File: src/rtl/display_pkg.sv
// Shared types and constants for the two-digit seven-segment display controller.
package display_pkg;

  typedef enum logic [1:0] {
    IDLE = 2'd0,
    CONV = 2'd1,
    LOAD = 2'd2
  } state_e;

  typedef enum logic {
    SEL_UNITS = 1'b0,
    SEL_TENS  = 1'b1
  } sel_e;

  // Active-low segments, index 0 = a ... index 6 = g
  localparam logic [0:6] SEG_BLANK = 7'b1111111;
  localparam logic [0:6] SEG_0     = 7'b0000001;
  localparam logic [0:6] SEG_1     = 7'b1001111;
  localparam logic [0:6] SEG_2     = 7'b0010010;
  localparam logic [0:6] SEG_3     = 7'b0000110;
  localparam logic [0:6] SEG_4     = 7'b1001100;
  localparam logic [0:6] SEG_5     = 7'b0100100;
  localparam logic [0:6] SEG_6     = 7'b0100000;
  localparam logic [0:6] SEG_7     = 7'b0001111;
  localparam logic [0:6] SEG_8     = 7'b0000000;
  localparam logic [0:6] SEG_9     = 7'b0000100;

endpackage

File: src/rtl/dec_bcd_7seg.sv
// Decimal digit to active-low seven-segment decoder; codes above 9 blank the digit.
module dec_bcd_7seg
  import display_pkg::*;
(
  input  logic [3:0] digit,
  output logic [0:6] seg
);

  always_comb begin
    seg = SEG_BLANK;
    case (digit)
      4'd0: seg = SEG_0;
      4'd1: seg = SEG_1;
      4'd2: seg = SEG_2;
      4'd3: seg = SEG_3;
      4'd4: seg = SEG_4;
      4'd5: seg = SEG_5;
      4'd6: seg = SEG_6;
      4'd7: seg = SEG_7;
      4'd8: seg = SEG_8;
      4'd9: seg = SEG_9;
      default: seg = SEG_BLANK;
    endcase
  end

endmodule

File: src/rtl/controle_display.sv
// Two-digit display sequencer: accepts a 6-bit value, splits it into tens/units by
// repeated subtraction, and scans both digits onto one segment bus.
// Optional macro LEADING_ZERO_BLANK_EN blanks the tens digit when it is zero.
module controle_display
  import display_pkg::*;
#(
  parameter int unsigned REFRESH_DIV = 50000
) (
  input  logic       clk,
  input  logic       rst_n,
  input  logic       in_valid,
  output logic       in_ready,
  input  logic [5:0] in_num,
  output logic       busy,
  output logic [0:6] seg,
  output logic [1:0] an
);

  localparam int unsigned CNT_W = (REFRESH_DIV > 2) ? $clog2(REFRESH_DIV) : 1;
  localparam logic [CNT_W-1:0] CNT_LAST = CNT_W'(REFRESH_DIV - 1);

  state_e           state_q, state_d;
  logic             in_ready_q, in_ready_d;
  logic [5:0]       rem_q, rem_d;
  logic [2:0]       acc_q, acc_d;
  logic [2:0]       tens_q, tens_d;
  logic [3:0]       units_q, units_d;
  logic [CNT_W-1:0] cnt_q, cnt_d;
  sel_e             sel_q, sel_d;
  logic [3:0]       digit_mux;

  always_comb begin
    state_d    = state_q;
    in_ready_d = in_ready_q;
    rem_d      = rem_q;
    acc_d      = acc_q;
    tens_d     = tens_q;
    units_d    = units_q;
    case (state_q)
      IDLE: begin
        if (in_valid && in_ready_q) begin
          rem_d      = in_num;
          acc_d      = '0;
          state_d    = CONV;
          in_ready_d = 1'b0;
        end
      end
      CONV: begin
        if (rem_q >= 6'd10) begin
          rem_d = rem_q - 6'd10;
          acc_d = acc_q + 3'd1;
        end else begin
          state_d = LOAD;
        end
      end
      LOAD: begin
        // Both digits change on the same edge so the scan never shows a mixed pair
        tens_d     = acc_q;
        units_d    = rem_q[3:0];
        state_d    = IDLE;
        in_ready_d = 1'b1;
      end
      default: begin
        state_d    = IDLE;
        in_ready_d = 1'b1;
      end
    endcase
  end

  always_comb begin
    sel_d = sel_q;
    if (cnt_q == CNT_LAST) begin
      cnt_d = '0;
      sel_d = (sel_q == SEL_UNITS) ? SEL_TENS : SEL_UNITS;
    end else begin
      cnt_d = cnt_q + CNT_W'(1);
    end
  end

  always_ff @(posedge clk or negedge rst_n) begin
    if (!rst_n) begin
      state_q    <= IDLE;
      in_ready_q <= 1'b1;
      rem_q      <= '0;
      acc_q      <= '0;
      tens_q     <= '0;
      units_q    <= '0;
      cnt_q      <= '0;
      sel_q      <= SEL_UNITS;
    end else begin
      state_q    <= state_d;
      in_ready_q <= in_ready_d;
      rem_q      <= rem_d;
      acc_q      <= acc_d;
      tens_q     <= tens_d;
      units_q    <= units_d;
      cnt_q      <= cnt_d;
      sel_q      <= sel_d;
    end
  end

  always_comb begin
    if (sel_q == SEL_TENS) begin
      an        = 2'b01;
      digit_mux = {1'b0, tens_q};
`ifdef LEADING_ZERO_BLANK_EN
      // A non-decimal code makes the single shared decoder emit a blank
      if (tens_q == '0) digit_mux = 4'hF;
`endif
    end else begin
      an        = 2'b10;
      digit_mux = units_q;
    end
  end

  dec_bcd_7seg u_dec (
    .digit (digit_mux),
    .seg   (seg)
  );

  assign in_ready = in_ready_q;
  assign busy     = ~in_ready_q;

endmodule

File: config.mk
export PLATFORM = asap7
export DESIGN_NAME = controle_display
export DESIGN_NICKNAME = d
export VERILOG_FILES = /design/src/rtl/display_pkg.sv /design/src/rtl/dec_bcd_7seg.sv /design/src/rtl/controle_display.sv
export SDC_FILE = /design/constraint.sdc
export NUM_CORES = 1
export LEC_CHECK = 0
export ABC_AREA = 1
export BUFFER_PORTS_ARGS = -buffer_cell BUFx2_ASAP7_75t_R
export CORE_MARGIN = 1
export CORE_UTILIZATION = 55
export CORNER = BC
export CTS_CLUSTER_DIAMETER = 50
export DETAILED_ROUTE_END_ITERATION = 8
export PLACE_DENSITY = 0.76
export SLEW_MARGIN = 0
export SYNTH_ARGS = -nofsm -noshare
export SYNTH_HDL_FRONTEND = slang
export SYNTH_HIERARCHICAL = 1
export SYNTH_MINIMUM_KEEP_SIZE = 0
export SYNTH_SLANG_ARGS = --single-unit
export TNS_END_PERCENT = 5
File: constraint.sdc
# times in ps, capacitances in fF
create_clock -name clk -period 220 [get_ports clk]
set_clock_uncertainty 20 [all_clocks]
set_input_delay 11 -clock clk [delete_from_list [all_inputs] [get_ports clk]]
set_output_delay 11 -clock clk [all_outputs]
set_load 5 [all_outputs]
---- Yosys cells after proc, flatten, opt, wreduce, memory -nomap -nowiden ----
Memories as Yosys holds them, arrays and structs flattened.
Cells that the tools add are included.
operators by class
  $add $sub $neg .......................... 3
  order comparisons ....................... 1
  equality and inequality tests ........... 6
  mux-type cells .......................... 15
  bitwise operators ....................... 2
  reduce and logical (&&, ||, !) cells .... 6
operators by type and width
  operator               number
  $add 16x1->16 const B  1
  $eq 16x16->1 const B   1
  $mux 16                1
  $mux 6                 2
  $pmux 6 s2             1
  $ge 6x4->1 const B     1
  $mux 2                 3
  $mux 3                 2
  $ne 2x2->1 const B     3
  $pmux 3 s2             1
  $sub 6x4->6 const B    1
  $mux 4                 1
  $pmux 2 s2             1
  $reduce_and 2->1       2
  $add 3x1->3 const B    1
  $reduce_and 3->1       1
  $eq 2x1->1 const B     1
  $eq 2x2->1 const B     1
  $logic_not 2->1        1
  $mux 1                 2
  $not 1->1              2
  $pmux 1 s2             1
  $reduce_bool 2->1      1
  $logic_and 1x1->1      1
storage, ports and cells
  register bits ........................... 36
  memory bits (read-only) ................. 112
  bits of input ports ..................... 9
  output and inout port bits .............. 11
  word-level logic and storage cells ...... 42
  memories ................................ 1
memories
  memory           words  bits a word  read ports  clocked after memory_dff  write ports  RTL line            source
  (no name shown)  16     7            1           0                         0            dec_bcd_7seg.sv:11  case (digit)

---- Longest topological paths before layout ----
Gate-level depths: netlist of the first run.
  word-level depth ........................ 3
  gate-level depth with buffers ........... 8
  depth with buffers taken out ............ 7

---- By module ----
The synthesis of the first run kept the hierarchy.
modules (own cells, without submodules)
  module            instances  cells each  area an instance (µm²)  seq. area each (µm²)
  controle_display  1          226         32.586                  13.647
  dec_bcd_7seg      1          24          2.493                   0.000

---- Worst setup path after synthesis of the first run ----
Ideal clock, no wire load.
  kind .................................... register to output
  start point ............................. register sel_q
  end point ............................... output seg[4] in the netlist's numbering
  arrival ................................. 184.6 ps
  setup slack ............................. 4.4 ps
  cell stages (with the launch flop) ...... 6
  path buffers ............................ 1
  cell sequence ........................... DFFASRHQNx1 INVx1 AOI21x1 BUFx6f OAI21x1 NAND2x1
between the ends
  longest elaborated chain between the ends .. 2
ends and longest elaborated chain
  what                    RTL line                 source
  from (decl)             controle_display.sv:29   sel_e sel_q, sel_d;
  from (signal assigned)  controle_display.sv:98   sel_q <= sel_d;
  $mux 4                  controle_display.sv:103  if (sel_q == SEL_TENS) begin
  named net digit_mux[1]  controle_display.sv:30   logic [3:0] digit_mux;
  $mem_v2 16x7            --
  to (decl)               controle_display.sv:15   output logic [0:6] seg,
The timed path passes the listed nets, and every way through them passes these cells.

---- Worst setup path after layout of the first run ----
  start point ............................. register sel_q
  end point ............................... output seg[3] in the netlist's numbering
The elaborated chain is that of the path after synthesis.

==> results of run 1 <==
[area by class of cell]
| cell class | instances | area (um2) | share of cell area [%] |
|---|---|---|---|
| Clock buffer | 8 | 0.685 | 1.61 |
| Multi-Input combinational cell | 176 | 19.1 | 44.9 |
| Tie cell | 36 | 1.57 | 3.70 |
| Sequential cell | 36 | 13.6 | 32.1 |
| Timing Repair Buffer | 56 | 4.33 | 10.2 |
| Tap cell | 58 | 1.69 | 3.98 |
| Inverter | 28 | 1.50 | 3.53 |
[state kept, by name (all words and copies together) (netlist names)]
| register | flops |
|---|---|
| in_ready | 1 |
| tens_q | 3 |
| units_q | 4 |
| cnt_q | 16 |
| state_q | 2 |
| acc_q | 3 |
| rem_q | 6 |
| sel_q | 1 |
[power by group through the flow]
stage | Combinational, uW | Sequential (uW) | Clock [uW]
after floorplan | 594 | 342 | 0
after global placement | 678 | 341 | 0
after detailed placement | 682 | 342 | 0
after CTS | 731 | 336 | 144
after global routing | 764 | 340 | 151
final | 732 | 336 | 142
[what timing repair did]
| item | CTS | global route |
|---|---|---|
| hold buffers | 27 | 0 |
| pin swaps | 1 | 0 |
| setup endpoints to repair | 7 | 7 |
| setup buffers | 2 | 0 |
| endpoints found under the hold margin | 43 | 0 |
| resized for setup | 6 | 1 |
[placed cells by master, fill, tap and decap left out]
master       count
AND2x2           8
AND2x4           3
AND3x1           1
AO21x1           9
AOI21x1         15
BUFx2           50
BUFx3           12
BUFx6f           1
BUFx8            1
DFFASRHQNx1     36
INVx1           20
INVx2            5
INVx3            1
INVx6            1
INVx8            1
NAND2x1         38
NAND2x2          2
NAND3x1          6
NOR2x1          34
NOR2x2           7
NOR3x1           6
OA21x2           7
OAI21x1         27
OR2x2            1
OR3x1            1
TIEHIx1         36
XOR2x2          11
[per-layer routing]
metal / share of wire [%] / routed length [um]
M6: 0 / 0
M4: 6.6 / 36
M2: 42 / 226
M5: 2.0 / 11
M3: 49 / 269
M7: 0 / 0
[per-stage QoR]
| step | std cells | total power, uW | worst slack, ps | area [um2] | hold slack, ps |
|---|---|---|---|---|---|
| after floorplan | 285 | 937 | 4.45 | 36.6 | -34.8 |
| after global placement | 361 | 1020 | 19.8 | 39.4 | 5.76 |
| after detailed placement | 361 | 1020 | 17.5 | 39.4 | 6.90 |
| after CTS | 398 | 1210 | -20.3 | 42.5 | 0.165 |
| after global routing | 398 | 1260 | -28.9 | 42.5 | 0.595 |
| final | 398 | 1210 | -19.7 | 42.5 | 1.40 |
[worst min-delay path, stage by stage]
cell,delay (ps)
BUFx2,10
BUFx2,12
BUFx2,12
OR2x2,16
OAI21x1,6
AOI21x1,6
[logic make-up after synthesis]
group,share of synthesized area [%]
and+or+nand+nor,30.7
AOI/OAI and AO/OA,18.2
buffers and inverters,7.02
DFF,38.9
xor gates and xnor gates,5.03
other,0.125
[worst paths after layout]
path	to	slack, ps
worst max-delay path	seg[3]	-20
worst min-delay path	rem_q[5]$_DFFE_PN0P_	1
worst max register to register	rem_q[0]$_DFFE_PN0P_	24
worst min register to register	cnt_q[0]$_DFF_PN0_	19
max in group asynchronous	cnt_q[10]$_DFF_PN0_	115
min in group asynchronous	in_ready$_DFFE_PN1P_	12
==> out/results.ini, run 1 <==
[drt]
drc_errors=0
wl_per_cell_um=1.37
wirelength_um=544
viasPerCell=5.63
ant_nets=0
vias=2239
drtIter0Drc=28
firstDrtPassIters=3

[floorplanning]
ios=20
fp.dieW_um=9.99
initial_core_util_pct=56.4
core_um2=62.2
row_count=29
fp.dieArea_um2=99.7
die-height_um=9.99

[critical_path]
path_delay_family=buffers and inverters
cp_slowest_cell=DFFASRHQNx1
cp_num_buf_inv=3
end_kind=output pin
startpoint=sel_q$_DFFE_PN0P_
critPathKind=register to output pin
cp.depth=8
arrival_ps=209
crit_top_cell=BUFx3
crit_fanout=7
critical_path_required_ps=189
path_cells=BUFx3 > AND2x4 > AOI21x1 > BUFx3 > OAI21x1 > NAND2x1 > OAI21x1 > BUFx3
slowest_delay_ps=46
reg2reg_depth=6
critPathLaunchType=register
r2r-start=state_q[0]$_DFFE_PN0P_

[power_and_ir_drop]
ir_worst_vdd_mv=8.85
power.share.sequential_pct=27.8
powerDensity_mw_per_mm2=28400
p_sw_uw=565
pwr-share-clk_pct=11.7
internal_power_uw=645
leakage_uw=0.0214
power_frac_comb_pct=60.5
swShare_pct=46.7

[place]
dp_hpwl_um=401
gp_congestion=0.531
portBuffers=19

[synth]
yosysWarnings=33
synthesis.area_um2=35.1
synth_top_area_share_pct=38.9
ys_seq_elements=36
synth_area_per_cell_um2=0.140
synthTopCellsByArea=DFFASRHQNx1 (39%), NAND2x1 (9.5%), OAI21x1 (9.0%)
synthTopCellsByCount=NAND2x1 (38), DFFASRHQNx1 (36), NOR2x1 (35), OAI21x1 (27), INVx1 (21)
synth_cells=250
synth_top_cell_by_area=DFFASRHQNx1
ys_types=27
yosysMostFrequentCell=NAND2x1
ys_seq_area_share_pct=38.9
synth_ff_type=DFFASRHQNx1
async_reset_ff_share_pct=100

[sta]
hold_viol=0
fin_ws_ps=-19.7
clock.fmax_ghz=4.17
fin_tns_setup_ps=-117
post-route-period-util_pct=109
fin_crit_ps=240
slew_headroom_pct=64.9
rsz0062_at_grt=true
worst_slew_pin_slew_ps=112
setup_viol=7
maxSlewViolCount=0

[hold_path]
hold_path.class=input port to register
hold_depth=6
hold_start=in_num[5]

[clock_tree]
clk_pin_slew_worst_paths_ps=24
cts_inserted_buffers=5
clock_latency_ps=38
clk_path_buf_depth=2
htree_levels=2
cts.sinks=36
cts_root_buffer=BUFx2
cts_tree=built

[layout]
fillCellCount=329
nets=348
antenna_cells=0
fin_util_pct=68.4
syn_to_final_growth_pct=21.2
drive_gt1_share_pct=32.6

[grt]
grtUsageTotal_pct=7.44
grt_start_max_net_pins=36
grt_pass1_wl_um=954
grt_remaining_overflow=0
busiest_layer=M2
grt_pass1_vias=2154
grt_use_m4_pct=2.26
m3_usage_pct=15.0
grtUsagem2_pct=16.8

[run_status]
outcome=finished, violations left
violations=setup timing

[flow_run]
cap_violations=0

Power figures use the tool's default switching activity.
==> run 2: changes to the inputs <==
--- a/config.mk
+++ b/config.mk
@@ -13,6 +13,8 @@
 export CTS_CLUSTER_DIAMETER = 50
 export DETAILED_ROUTE_END_ITERATION = 8
 export PLACE_DENSITY = 0.76
+export RECOVER_POWER = 25
+export SETUP_SLACK_MARGIN = 15.0
 export SLEW_MARGIN = 0
 export SYNTH_ARGS = -nofsm -noshare
 export SYNTH_HDL_FRONTEND = slang
==> constraint.sdc (replaced) <==
# times in ps, capacitances in fF
create_clock -name clk -period 290 [get_ports clk]
set_clock_uncertainty 20 [all_clocks]
set_input_delay 14.5 -clock clk [delete_from_list [all_inputs] [get_ports clk]]
set_output_delay 14.5 -clock clk [all_outputs]
set_load 5 [all_outputs]
==> run 2 against run 1 <==
The flow now finishes without violations. Non-clock buffer count down 12. Die area unchanged. Utilization down 1.8 points. Via count up 0.49%. Highest routed layer unchanged. Sequential share of layout area up 0.88 points. Setup slack better by 45 ps. Critical path type unchanged. Hold slack better by 0.58 ps. Critical path depth down 2. First-iteration DRC count down 11%.
==> out/results.ini, run 2 (same netlist as run 1, synthesis figures left out) <==
[critical_path]
path_delay_family=buffers and inverters
path_cells=INVx1 > AOI21x1 > INVx1 > AO21x1 > OAI21x1 > BUFx2
arrival_ps=230  ; +21 ps
crit_top_cell=INVx1
critical_path_required_ps=256  ; +67 ps
critPathKind=register to output pin
cp_num_buf_inv=3  ; unchanged
slowest_delay_ps=58  ; +12 ps
critPathLaunchType=register
end_kind=output pin
cp_slowest_cell=DFFASRHQNx1
crit_fanout=6  ; -1

[clock_tree]
clk_path_buf_depth=2  ; unchanged
cts_tree=built
clock_latency_ps=38  ; about the same
clk_pin_slew_worst_paths_ps=25  ; about the same
cts.sinks=36  ; unchanged
cts_resized=0  ; -6
htree_levels=2  ; unchanged
cts_root_buffer=BUFx2
cts_inserted_buffers=5  ; unchanged

[power_and_ir_drop]
leakage_uw=0.0201  ; -6.1%
power_frac_comb_pct=58.0  ; -2.5 points
ir_worst_vdd_mv=6.04  ; -32%
p_sw_uw=424  ; -25%
power.share.sequential_pct=29.2  ; +1.4 points
p_total_uw=899  ; -26%
swShare_pct=47.2  ; +0.49 points
internal_power_uw=475  ; -26%
pwr-share-clk_pct=12.8  ; +1.1 points
powerDensity_mw_per_mm2=21700  ; -24%

[grt]
busiest_layer=M2
grt_start_max_net_pins=36  ; unchanged
grtUsageTotal_pct=7.41  ; -0.030 points
m3_usage_pct=14.9  ; -0.13 points
grt_pass1_wl_um=949  ; -0.52%
grtUsagem2_pct=16.6  ; -0.16 points
grt_use_m4_pct=2.42  ; +0.16 points
grt_remaining_overflow=0  ; unchanged
grt_pass1_vias=2172  ; +0.84%

[sta]
slew_headroom_pct=62.9  ; -2.0 points
hold_viol=0  ; unchanged
worst_slew_pin_slew_ps=119  ; +6.38 ps
fin_crit_ps=265
setup_viol=0  ; -7
post-route-period-util_pct=91.3
rsz0062_at_grt=false
clock.fmax_ghz=3.78
fin_tns_setup_ps=0  ; +117 ps
maxSlewViolCount=0  ; unchanged

[place]
gp_congestion=0.522  ; -1.7%
placed_area_um2=38.7  ; -1.8%
portBuffers=19  ; unchanged
dp_hpwl_um=395  ; -1.5%

[drt]
drc_errors=0  ; unchanged
vias=2250  ; +0.49%
drtIter0Drc=25  ; -11%
firstDrtPassIters=2  ; -1
wirelength_um=544  ; unchanged
viasPerCell=5.84  ; +3.9%
ant_nets=0  ; unchanged
wl_per_cell_um=1.41  ; +3.4%

[floorplanning]
ios=20  ; unchanged
core_um2=62.2  ; unchanged
fp.dieArea_um2=99.7  ; unchanged
die-height_um=9.99  ; unchanged
fp.dieW_um=9.99  ; unchanged
row_count=29  ; unchanged
initial_core_util_pct=56.4  ; unchanged

[layout]
drive_gt1_share_pct=29.4  ; -3.3 points
fin_area_um2=41.4  ; -2.7%
top_regs=cnt_q: 16 flops, rem_q: 6 flops, units_q: 4 flops
regMostFlops=cnt_q
antenna_cells=0  ; unchanged
final_common_cell=BUFx2
nets=336  ; -3.4%
final_cell_mix=BUFx2 (47), NAND2x1 (38), DFFASRHQNx1 (36), TIEHIx1 (36), NOR2x1 (35)
fillCellCount=349  ; +6.1%
syn_to_final_growth_pct=18.0
largest_register_ffs=16  ; unchanged

[run_status]
outcome=finished, final reports clean

[hold_path]
hold_path.class=input port to register

[flow_run]
cap_violations=0  ; unchanged

-- run 2: changes by cell type in the layout (fill, tap and decap cells not counted), sizes merged --
cell	change
BUF	-13
-- run 2: worst reg2reg max path, delay by kind of cell (launching register included) --
family / cells / stage delay [ps]
AOI/OAI and AO/OA: 1 / 26
buffers and inverters: 1 / 19
DFF: 1 / 64
and+or+nand+nor: 4 / 62
-- run 2: final timing paths --
| path | start | to | slack [ps] | cells after the start |
|---|---|---|---|---|
| worst max-delay path | sel_q$_DFFE_PN0P_ | seg[6] | 25 | 6 |
| worst min-delay path | in_num[0] | rem_q[0]$_DFFE_PN0P_ | 2 | 5 |
| worst max register to register | state_q[0]$_DFFE_PN0P_ | rem_q[4]$_DFFE_PN0P_ | 86 | 6 |
| worst min register to register | cnt_q[0]$_DFF_PN0_ | cnt_q[0]$_DFF_PN0_ | 19 | 0 |
| max in group asynchronous | rst_n | cnt_q[12]$_DFF_PN0_ | 192 | 6 |
| min in group asynchronous | rst_n | in_ready$_DFFE_PN1P_ | 3 | 6 |
-- run 2: power groups by stage --
stage	combinational, uW	sequential [uW]	clock [uW]
4_1_cts	507	263	116
6_report	521	263	115
3_5_place_dp	494	268	0
3_3_place_gp	490	267	0
2_1_floorplan	451	260	0
5_1_grt	545	266	121
-- run 2: layout make-up --
type | instances | area (um2) | share of cell area [%]
Multi-Input combinational cell | 176 | 18.9 | 45.7
Sequential cell | 36 | 13.6 | 33.0
Timing Repair Buffer | 44 | 3.35 | 8.10
Tap cell | 58 | 1.69 | 4.09
Tie cell | 36 | 1.57 | 3.80
Inverter | 28 | 1.49 | 3.59
Clock buffer | 7 | 0.714 | 1.73
-- run 2: metal layers --
layer / vias up / routed length (um)
M1: 900 / -
M2: 1260 / 215
M3: 79 / 275
M4: 11 / 41
M5: 0 / 11
M6: 0 / 0
M7: - / 0
-- run 2: timing repair --
| item | in CTS | in global routing |
|---|---|---|
| endpoints found under the hold margin | 43 | 0 |
| hold buffers | 23 | 0 |
| setup endpoints to repair | 0 | 7 |
| setup buffers | 0 | 2 |
-- run 2: per-stage QoR --
stage / hold slack, ps / instances / util, % / setup slack, ps
floorplan: -31.3 / 285 / - / 70.9
global placement: 9.26 / 353 / 62.3 / 64.8
detailed placement: 10.3 / 353 / 62.3 / 60.7
CTS: 0.950 / 383 / 66.1 / 15.8
global route: 0.744 / 385 / 66.6 / 14.5
finish: 1.99 / 385 / 66.6 / 25.3
==> run 3: changes to the inputs <==
--- a/config.mk
+++ b/config.mk
@@ -8,11 +8,10 @@
 export ABC_AREA = 1
 export BUFFER_PORTS_ARGS = -buffer_cell BUFx2_ASAP7_75t_R
 export CORE_MARGIN = 1
-export CORE_UTILIZATION = 55
+export CORE_UTILIZATION = 35
 export CORNER = BC
 export CTS_CLUSTER_DIAMETER = 50
 export DETAILED_ROUTE_END_ITERATION = 8
-export PLACE_DENSITY = 0.76
 export RECOVER_POWER = 25
 export SETUP_SLACK_MARGIN = 15.0
 export SLEW_MARGIN = 0
==> run 3 against run 2 <==
Clock power about the same. Critical path depth unchanged. Fmax about the same. Count of clock-buffer cells in the layout unchanged. Cell area increased by 1.2%. Global-route usage decreased by 2.5 points. Sequential share of layout area decreased by 0.40 points. Via count decreased by 3.2%. First-iteration DRC count increased by 20%. Combinational power about the same. Setup slack improved by 0.054 ps. Critical path type unchanged. Critical endpoint unchanged.
==> out/results.ini, run 3 (same netlist as run 1, synthesis figures left out) <==
[run_status]
outcome=finished, final reports clean

[layout]
drive_gt1_share_pct=29.8  ; +0.43 points
antenna_cells=0  ; unchanged
final_cell_mix=BUFx2 (49), NAND2x1 (38), DFFASRHQNx1 (36), TIEHIx1 (36), NOR2x1 (35)
nets=337  ; +0.30%
regMostFlops=cnt_q
top_regs=cnt_q: 16 flops, rem_q: 6 flops, units_q: 4 flops
fin_util_pct=43.4  ; -23 points
final_common_cell=BUFx2
largest_register_ffs=16  ; unchanged
fin_area_um2=41.9  ; +1.2%
finalNonFillerCells=401  ; +4.2%
syn_to_final_growth_pct=19.5

[clock_tree]
clk_path_buf_depth=2  ; unchanged
cts.sinks=36  ; unchanged
clock_latency_ps=39  ; about the same
htree_levels=2  ; unchanged
cts_root_buffer=BUFx2
cts_tree=built
clk_pin_slew_worst_paths_ps=25  ; about the same
cts_resized=0  ; unchanged
cts_inserted_buffers=5  ; unchanged

[grt]
grt_pass1_wl_um=974  ; +2.6%
grt_start_max_net_pins=36  ; unchanged
grt_pass1_vias=2147  ; -1.2%
grt_remaining_overflow=0  ; unchanged
grtUsageTotal_pct=4.95  ; -2.5 points

[critical_path]
cp_slowest_cell=DFFASRHQNx1
path_cells=INVx1 > AOI21x1 > INVx1 > AO21x1 > OAI21x1 > BUFx2
path_delay_family=buffers and inverters
critPathKind=register to output pin
crit_top_cell=INVx1
arrival_ps=230  ; about the same
cp_num_buf_inv=3  ; unchanged
critPathLaunchType=register
critical_path_required_ps=256  ; about the same
crit_fanout=6  ; unchanged
slowest_delay_ps=58  ; about the same
end_kind=output pin

[floorplanning]
fp.dieArea_um2=144  ; +45%
core_um2=96.6  ; +55%
fp.dieW_um=12.0  ; +20%
die-height_um=12.0  ; +20%
ios=20  ; unchanged
row_count=36  ; +24%
initial_core_util_pct=36.3  ; -20 points

[sta]
rsz0062_at_grt=true
fin_tns_setup_ps=0  ; unchanged
hold_viol=0  ; unchanged
slew_headroom_pct=64.6  ; +1.7 points
setup_viol=0  ; unchanged
fin_crit_ps=265  ; -0.0541 ps
worst_slew_pin_slew_ps=113  ; -5.35 ps
maxSlewViolCount=0  ; unchanged
clock.fmax_ghz=3.78  ; about the same
post-route-period-util_pct=91.3  ; about the same

[place]
placed_area_um2=39.1  ; +1.1%
dp.cells=367  ; +4.0%
portBuffers=19  ; unchanged
gp_congestion=0.525  ; +0.40%
dp_hpwl_um=410  ; +3.7%

[flow_run]
cap_violations=0  ; unchanged

[power_and_ir_drop]
pwr-share-clk_pct=12.9  ; about the same
power_frac_comb_pct=57.8  ; -0.2 points
internal_power_uw=474  ; -0.25%
p_total_uw=900  ; about the same
ir_worst_vdd_mv=9.50  ; +57%
swShare_pct=47.4  ; +0.18 points
power.share.sequential_pct=29.2  ; about the same
p_sw_uw=426  ; +0.48%
powerDensity_mw_per_mm2=21500  ; -1.1%
leakage_uw=0.0201  ; +0.30%

[drt]
vias=2178  ; -3.2%
wirelength_um=541  ; -0.55%
viasPerCell=5.43  ; -7.1%
wl_per_cell_um=1.35  ; -4.5%
firstDrtPassIters=3  ; +1
ant_nets=0  ; unchanged
drc_errors=0  ; unchanged
drtIter0Drc=30  ; +20%

[hold_path]
hold_path.class=input port to register

==> run 3: cell count changes in the layout (fill, tap and decap cells not counted) <==
cell and change:
BUFx12 +1, BUFx2 +2, BUFx8 -2, INVx3 +1
==> run 3: cell type report <==
type,count,area [um2]
timing repair buffer,45,3.43
sequential,36,13.6
clock buffer,7,0.671
clock inverter,1,0.0729
tap,72,2.10
tie,36,1.57
multi-input combinational,176,18.9
inverter,28,1.49
fill,520,54.7
==> run 3: through the flow <==
stage | hold slack, ps | setup WS [ps]
floorplan | -31.3 | 70.9
detailed placement | 10.4 | 60.8
finish | 1.41 | 25.4
CTS | 0.0469 | 15.3
global placement | 10.3 | 64.6
global route | 1.15 | 14.4
==> run 3: path summary, 6_finish.rpt <==
kind / from / end / slack [ps] / depth (start not counted)
max in group asynchronous: rst_n / cnt_q[15]$_DFF_PN0_ / 181 / 7
setup / recovery: sel_q$_DFFE_PN0P_ / seg[6] / 25 / 6
setup reg to reg: state_q[0]$_DFFE_PN0P_ / rem_q[3]$_DFFE_PN0P_ / 87 / 5
hold / removal: in_num[2] / rem_q[2]$_DFFE_PN0P_ / 1 / 7
hold reg to reg: rem_q[0]$_DFFE_PN0P_ / units_q[0]$_DFFE_PN0P_ / 18 / 1
min in group asynchronous: rst_n / in_ready$_DFFE_PN1P_ / 13 / 7
==> run 3: layer usage <==
layer	global-route usage (%)	routed length [um]	up-vias	part of all wire (%)
M1	-	-	903	-
M2	12.2	229	1194	42
M3	9.41	263	72	49
M4	1.09	36	9	6.7
M5	1.57	12	0	2.2
M6	0	0	0	0
M7	0	0	-	0
==> run 3: worst reg2reg max path, delay by kind of cell, from the launching register on <==
family	cells	stage delay, ps
compound gates	1	39
buf+inv	1	16
flops	1	67
simple gates	3	52
==> run 3: repair_timing <==
action / 4_1_cts / 5_1_grt
hold buffers: 24 / 0
setup endpoints to repair: 0 / 7
endpoints found under the hold margin: 43 / 0
setup buffers: 0 / 2
==> run 3: power groups by stage <==
| stage | Clock [uW] | Combinational (uW) | Sequential, uW |
|---|---|---|---|
| floorplan | 0 | 451 | 260 |
| global placement | 0 | 492 | 268 |
| detailed placement | 0 | 496 | 268 |
| CTS | 118 | 509 | 264 |
| global route | 123 | 545 | 267 |
| finish | 117 | 521 | 263 |
